--- src/rtl/alu_cond_exec.sv ---
`default_nettype none
// ============================================================================
// Module   : alu_cond_exec
// Purpose  : Execute-stage ALU with NZCV condition evaluation, flag update
//            and E->M pipeline register with condition-gated write enables.
// Revision : 1.0 - initial release
// ============================================================================
module alu_cond_exec #(
    parameter int WIDTH = 32
) (
    input  logic             clk,
    input  logic             rst_n,
    input  logic             stall,
    input  logic             flush,
    input  logic             valid_e,
    input  logic [1:0]       ALUControl,
    input  logic [1:0]       FlagW,
    input  logic [3:0]       Cond,
    input  logic [WIDTH-1:0] SrcA,
    input  logic [WIDTH-1:0] SrcB,
    input  logic             PCS_e,
    input  logic             RegW_e,
    input  logic             MemW_e,
    output logic             CondEx_e,
    output logic [3:0]       Flags,
    output logic [WIDTH-1:0] ALUResult_m,
    output logic             PCSrc_m,
    output logic             RegWrite_m,
    output logic             MemWrite_m,
    output logic             valid_m
);

    localparam int c_MSB = WIDTH - 1;

    // Reset asserts asynchronously; release is retimed to clk so no flop
    // sees a deassertion edge close to its clock.
    logic [1:0] r_rst_sync;
    logic       w_rst_n;

    always_ff @(posedge clk or negedge rst_n) begin
        if (!rst_n) begin
            r_rst_sync <= 2'b00;
        end else begin
            r_rst_sync <= {r_rst_sync[0], 1'b1};
        end
    end

    assign w_rst_n = r_rst_sync[1];

    // ALU: add and sub share one adder; sub is A + ~B + 1.
    logic [WIDTH-1:0] w_b_op;
    logic [WIDTH:0]   w_sum;
    logic [WIDTH-1:0] w_result;
    logic             w_n;
    logic             w_z;
    logic             w_c;
    logic             w_v;

    assign w_b_op = ALUControl[0] ? ~SrcB : SrcB;
    assign w_sum  = {1'b0, SrcA} + {1'b0, w_b_op} + {{WIDTH{1'b0}}, ALUControl[0]};

    always_comb begin
        w_result = '0;
        w_c      = 1'b0;
        w_v      = 1'b0;
        case (ALUControl)
            2'b00, 2'b01: begin
                w_result = w_sum[c_MSB:0];
                w_c      = w_sum[WIDTH];
                w_v      = (SrcA[c_MSB] == w_b_op[c_MSB]) && (w_sum[c_MSB] != SrcA[c_MSB]);
            end
            2'b10:   w_result = SrcA & SrcB;
            2'b11:   w_result = SrcA | SrcB;
            default: w_result = '0;
        endcase
        w_n = w_result[c_MSB];
        w_z = (w_result == '0);
    end

    // Condition check looks only at architectural (registered) flags.
    logic w_fn;
    logic w_fz;
    logic w_fc;
    logic w_fv;
    logic w_cond_pass;

    assign {w_fn, w_fz, w_fc, w_fv} = Flags;

    always_comb begin
        w_cond_pass = 1'b1;
        case (Cond)
            4'b0000: w_cond_pass = w_fz;
            4'b0001: w_cond_pass = !w_fz;
            4'b0010: w_cond_pass = w_fc;
            4'b0011: w_cond_pass = !w_fc;
            4'b0100: w_cond_pass = w_fn;
            4'b0101: w_cond_pass = !w_fn;
            4'b0110: w_cond_pass = w_fv;
            4'b0111: w_cond_pass = !w_fv;
            4'b1000: w_cond_pass = w_fc && !w_fz;
            4'b1001: w_cond_pass = !w_fc || w_fz;
            4'b1010: w_cond_pass = (w_fn == w_fv);
            4'b1011: w_cond_pass = (w_fn != w_fv);
            4'b1100: w_cond_pass = !w_fz && (w_fn == w_fv);
            4'b1101: w_cond_pass = w_fz || (w_fn != w_fv);
            default: w_cond_pass = 1'b1;
        endcase
    end

    assign CondEx_e = valid_e && w_cond_pass && !flush;

    // CondEx_e already excludes flushed instructions, so flush blocks flag writes.
    always_ff @(posedge clk or negedge w_rst_n) begin
        if (!w_rst_n) begin
            Flags <= 4'b0000;
        end else if (CondEx_e && !stall) begin
            if (FlagW[1]) begin
                Flags[3:2] <= {w_n, w_z};
            end
            if (FlagW[0]) begin
                Flags[1:0] <= {w_c, w_v};
            end
        end
    end

    always_ff @(posedge clk or negedge w_rst_n) begin
        if (!w_rst_n) begin
            ALUResult_m <= '0;
            PCSrc_m     <= 1'b0;
            RegWrite_m  <= 1'b0;
            MemWrite_m  <= 1'b0;
            valid_m     <= 1'b0;
        end else if (flush) begin
            PCSrc_m     <= 1'b0;
            RegWrite_m  <= 1'b0;
            MemWrite_m  <= 1'b0;
            valid_m     <= 1'b0;
        end else if (!stall) begin
            ALUResult_m <= w_result;
            PCSrc_m     <= PCS_e && CondEx_e;
            RegWrite_m  <= RegW_e && CondEx_e;
            MemWrite_m  <= MemW_e && CondEx_e;
            valid_m     <= valid_e;
        end
    end

endmodule
`default_nettype wire
--- config.mk ---
export PLATFORM = asap7
export DESIGN_NAME = alu_cond_exec
export DESIGN_NICKNAME = d
export VERILOG_FILES = /design/src/rtl/alu_cond_exec.sv
export SDC_FILE = /design/constraint.sdc
export NUM_CORES = 1
export LEC_CHECK = 0
export ABC_AREA = 1
export BUFFER_PORTS_ARGS = -buffer_cell BUFx4_ASAP7_75t_R
export CORE_MARGIN = 1
export CORE_UTILIZATION = 30
export CORNER = TC
export CTS_CLUSTER_SIZE = 16
export DETAILED_ROUTE_END_ITERATION = 10
export SETUP_SLACK_MARGIN = 5.0
export SLEW_MARGIN = 20
export SYNTH_ARGS = -nofsm -noshare
export SYNTH_HDL_FRONTEND = slang
export SYNTH_SLANG_ARGS = --single-unit
--- constraint.sdc ---
# times in ps, capacitances in fF
create_clock -name clk -period 660 [get_ports clk]
set_input_delay 99 -clock clk [delete_from_list [all_inputs] [get_ports clk]]
set_output_delay 99 -clock clk [all_outputs]
set_load 3 [all_outputs]
### Word level (Yosys, flattened, before mapping)

Cells that the tools add are included.

* word-level logic and storage cells: 73
* flip-flop bits (word level): 42
* output and inout port bits: 41
* bits of input ports: 80

* bitwise logic cells: 5
* reduce and logical (&&, ||, !) cells: 24
* muxes and demuxes: 13
* add/sub/neg operators: 2
* eq/ne operators: 21

Operators with widths (count)
* case mux 32 bit (3 select lines): 1
* adder 32 x 32 -> 33 bit: 1
* adder 33 x 1 -> 33 bit: 1
* bitwise AND 32 bit: 1
* zero test 32 bit: 1
* 2-to-1 mux 32 bit: 1
* NOT 32 bit: 1
* OR 32 bit: 1
* == test 4 bit (second input constant): 6
* == test 4 x 3 -> 1 bit (second input constant): 4
* case mux 1 bit (14 select lines): 1
* 2-to-1 mux 1 bit: 10
* logical AND 1 bit: 9
* == test 4 x 2 -> 1 bit (second input constant): 2
* zero test 1 bit: 6
* AND reduction 2 bit: 3
* == test 2 bit (second input constant): 2
* == test 4 x 1 -> 1 bit (second input constant): 1
* zero test 4 bit: 1
* == test 1 bit: 2
* == test 2 x 1 -> 1 bit (second input constant): 1
* zero test 2 bit: 1
* logical OR 1 bit: 2
* != test 1 bit: 2
* other kinds (3): 4

### Logic depth before layout (Yosys ltp)

* word-level depth: 8
* gate-level depth with buffers: 19
* gate-level depth less buffers: 17

### Worst setup path before layout

OpenSTA, ideal clock, no wires.

* path kind: input-to-reg
* start: in ALUControl[0]
* end: reg Flags[2]
* data arrival time: 437.3 ps
* required time: 637.3 ps
* cell stages on the path: 18
* setup slack: 200.1 ps
* path buffers: 2
* library setup time: 22.7 ps
* cells stage by stage: BUFx12f > BUFx12f > INVx1 > OAI21x1 > INVx1 > FAx1 > NAND2x1 > NOR2x1 > OAI21x1 > NOR2x1 > OAI21x1 > OAI21x1 > XOR2x1 > AOI21x1 > NAND2x1 > NOR2x1 > NAND2x1 > OAI21x1

* word-level cells in the longest chain between the ends: 5
* elaborated cells between the ends (all ways): 10
* those cells by class: add/sub (2); eq/ne (3); mux (2); reduce/logical (3)

RTL lines
* start, declared: RTL line 16 `input logic [1:0] ALUControl,`
* 2-to-1 mux 32 bit: RTL line 59 `assign w_b_op = ALUControl[0] ? ~SrcB : SrcB;`
* adder 32 x 32 -> 33 bit: RTL line 60 `assign w_sum = {1'b0, SrcA} + {1'b0, w_b_op} + {{WIDTH{1'b0}}, ALUControl[0]};`
* adder 33 x 1 -> 33 bit: RTL line 60
* case mux 32 bit (3 select lines) *: RTL line 66 `case (ALUControl)`
* zero test 32 bit *: RTL line 77 `w_z = (w_result == '0);`
* end signal, assigned: RTL line 118 `Flags[3:2] <= {w_n, w_z};`
* end, declared: RTL line 25 `output logic [3:0] Flags,`

Every way passes the cells marked *; elsewhere a longest branch is shown, timed or not.
A chain may end at the register's enable or synchronous reset.

### Final worst setup path

Same ends and word-level chain as after synthesis.

==> impl_metrics.tcl <==
set metrics [dict create \
    fin_skew_ps 3.775 \
    die_w_um 20.20 \
    place_congestion 0.5770 \
    synth_comb_area_leader "simple AND/OR/NAND/NOR gates" \
    reg2reg_from "Flags[0]" \
    cts_buffers 5 \
    gr-total-overflow 0 \
    p_per_area_nw_per_um2 3887 \
    synthArstFlopShare_pct 100.0 \
    relSlewSlack_pct 40.12 \
    reg2regPathDepth 14 \
    grt_max_degree 43 \
    fin_setup_tns_ps 0 \
    final_util_pct 35.18 \
    ys_warn_count 1 \
    clockBufferDepth 2 \
    p_sw_w 0.0002091 \
    synth_area_um2 99.32 \
    core-area_um2 328.2 \
    cts.sinks 42 \
    crit_family "compound AO/OA/AOI/OAI gates" \
    r2r-end "Flags[2]" \
    rsz0062_at_grt "false" \
    path_cells "BUFx4 > BUFx6f > XNOR2x2 > NAND2x1 > INVx1 > AOI21x1 > AOI21x1 > OAI21x1 > NAND2x1 > AOI21x1 > XNOR2x2 > AOI21x1 > NAND2x1 > NOR2x1 > NAND2x1 > OAI21x1" \
    synth_area_leaders "DFFASRHQNx1, NAND2x1, NOR2x1, XOR2x2, OAI21x1" \
    antenna_left 0 \
    regToRegSetupSlack_ps 291 \
    wl_m2_um 969 \
    die_h_um 20.20 \
    fmax_ghz 2.015 \
    area_growth_pct 16.25 \
    m4WireLength_um 160 \
    clk_pin_slew_ps 26 \
    ys.flop_type "DFFASRHQNx1" \
    switching_share_pct 46.58 \
    num_rows 67 \
    final_nets 1090 \
    dieArea_um2 407.8 \
    path_class "primary input to flop" \
    crit_path_max_fanout 40 \
    p_leak_nw 80.96 \
    ys_seq_area_share_pct 16.03 \
    cp.required_ps 699 \
    cts_tree "done" \
    maxSlewViolCount 0 \
    dr.first_iter.drc_count 76 \
    finalCritPeriodShare_pct 75.19 \
    synth_top_area_cell "DFFASRHQNx1" \
    postCtsResizedCells 0 \
    avgViaCountPerCell 6.372 \
    cp_num_buf_inv 3 \
    grt_use_total_pct 6.713 \
    synth_top_area_share_pct 16.03 \
    route.vias.total 7289 \
    ys_ff_latch 42 \
    pwr-share-clk_pct 10.7 \
    yosys.area_share.xor_xnor_pct 17.35 \
    grt_pass1_vias 6774 \
    synth_cell_types 34 \
    synthSimpleGateAreaFrac_pct 29.51 \
    yosysMostFrequentCell "NAND2x1" \
    routedWlPerCell_um 1.972 \
    endpoint_kind "flop" \
    cp_slowest_stage_delay_ps 56 \
    cts-root-buf "BUFx4" \
    synth-compound-area-share_pct 24.88 \
    firstDrtPassIters 4 \
    p_int_w 0.0002397 \
    min-delay-path-class "primary input to asynchronous set/reset pin" \
    synth_fa_ha_area_share_pct 3.127 \
    maxCapViolCount 0 \
    drt-total-wl_um 2256 \
    pin_count 121 \
    ir_worst_vdd_mv 1.181 \
    htreeDepth 2 \
    layout_min_cycle_time_ps 496.3 \
    clk_latency_ps 57 \
    hold_buffers 0 \
    wl_m3_um 1050 \
    drc 0 \
    layout-drive-gt1-share_pct 31.88 \
    io_buffers 120 \
    synth_common_cells "NAND2x1, INVx1, NOR2x1" \
    arrival_ps 535 \
    startpoint_type "primary input" \
    cts_setup_buffers 0 \
    netlist_instances 867 \
    setup_viol 0 \
    grt_pass1_wl_um 3498 \
    comb_power_share_pct 69.1 \
    avgSynthCellArea_um2 0.1146 \
    status "finished, final reports clean" \
    timing_hold_violations_final 0 \
    dp.cells 1136 \
    final_cells 1144 \
    initial_core_util_pct 30.26 \
    place_hpwl_um 1980 \
    seqPwrFrac_pct 20.2 \
    cp_slowest_cell "BUFx4" \
    tightest_slew_ps 191.6 \
    diodes 0 \
]
-- area by class of cell --
| cell class | instances | area, µm² |
|---|---|---|
| clock buffers | 7 | 0.7873 |
| clock inverters | 1 | 0.1021 |
| fillers | 1685 | 212.8 |
| inverters | 131 | 5.788 |
| multi-input cells | 662 | 74.36 |
| flip-flops and latches | 42 | 15.92 |
| well taps | 134 | 3.907 |
| tie cells | 43 | 1.881 |
| repair buffers | 124 | 12.71 |
-- cells in the final DEF (no fill, tap or decap) --
master       count
BUFx4          125
OAI21x1         75
AND3x1          10
DFFASRHQNx1     42
INVx1          127
NAND2x1        128
MAJx2           21
XOR2x1          13
BUFx6f           2
OAI22x1          3
XNOR2x1          3
AO32x1           4
NAND3x1          9
AO21x1          33
FAx1             1
NAND2x2         10
BUFx3            2
OA211x2          1
BUFx10           1
NOR2x1         115
MAJx3            1
AOI22x1          1
AND2x2          23
OA21x2          31
INVx5            1
INVx2            4
OR2x2            2
AOI21x1         72
XNOR2x2         28
NOR2x2           7
TIEHIx1         43
AOI211x1         2
BUFx2            1
NOR3x1           6
XOR2x2          62
OR4x1            1
-- state kept, by name, indices dropped and copies added, names as in the netlist --
signal and flops:
ALUResult_m 32, valid_m 1, MemWrite_m 1, PCSrc_m 1, Flags 4, RegWrite_m 1, r_rst_sync 2
-- power by group through the flow --
stage               Clock (W)  Combinational, W  Sequential, W
finish              0.0000482          0.000310      0.0000907
global route        0.0000516          0.000326      0.0000915
CTS                 0.0000491          0.000312      0.0000908
detailed placement          0          0.000312      0.0000926
global placement            0          0.000311      0.0000927
floorplan                   0          0.000249      0.0000908
-- worst max path at each step --
stage	cells past startpoint	start	end
detailed placement	16	ALUControl[0]	Flags[2]
global placement	16	ALUControl[0]	Flags[2]
global route	16	ALUControl[0]	Flags[2]
floorplan	18	ALUControl[0]	Flags[2]
CTS	16	ALUControl[0]	Flags[2]
finish	16	ALUControl[0]	Flags[2]
-- through the flow --
| stage | power [W] | area (µm²) | setup slack [ps] | hold slack (ps) |
|---|---|---|---|---|
| global route | 0.0004687 | 115.5 | 145.7 | 27.26 |
| global placement | 0.0004034 | 114.6 | 106.5 | 47.41 |
| detailed placement | 0.0004046 | 114.6 | 104.6 | 48.01 |
| CTS | 0.0004523 | 115.5 | 167.0 | 29.44 |
| finish | 0.0004488 | 115.5 | 163.7 | 31.06 |
| floorplan | 0.0003398 | 101.2 | 200.1 | 46.63 |
-- layer usage --
metal	GRT usage, %	share of wire (%)	vias up
M1	-	-	2939
M2	16.67	43	3990
M3	12.98	47	281
M4	1.443	7.1	79
M5	1.546	3.3	0
M6	0	0	0
M7	0	0	-
-- logic make-up (layout without fill, tap and decap cells) --
group	after synthesis	after routing
AND/OR/NAND/NOR	311	311
AO/OA/AOI/OAI	222	222
buffers and inverters	162	263
XOR/XNOR	106	106
flip-flops	42	42
adder cells (fa/ha/maj)	23	23
other	1	43
Note: power is estimated with default switching activity, not from simulation.
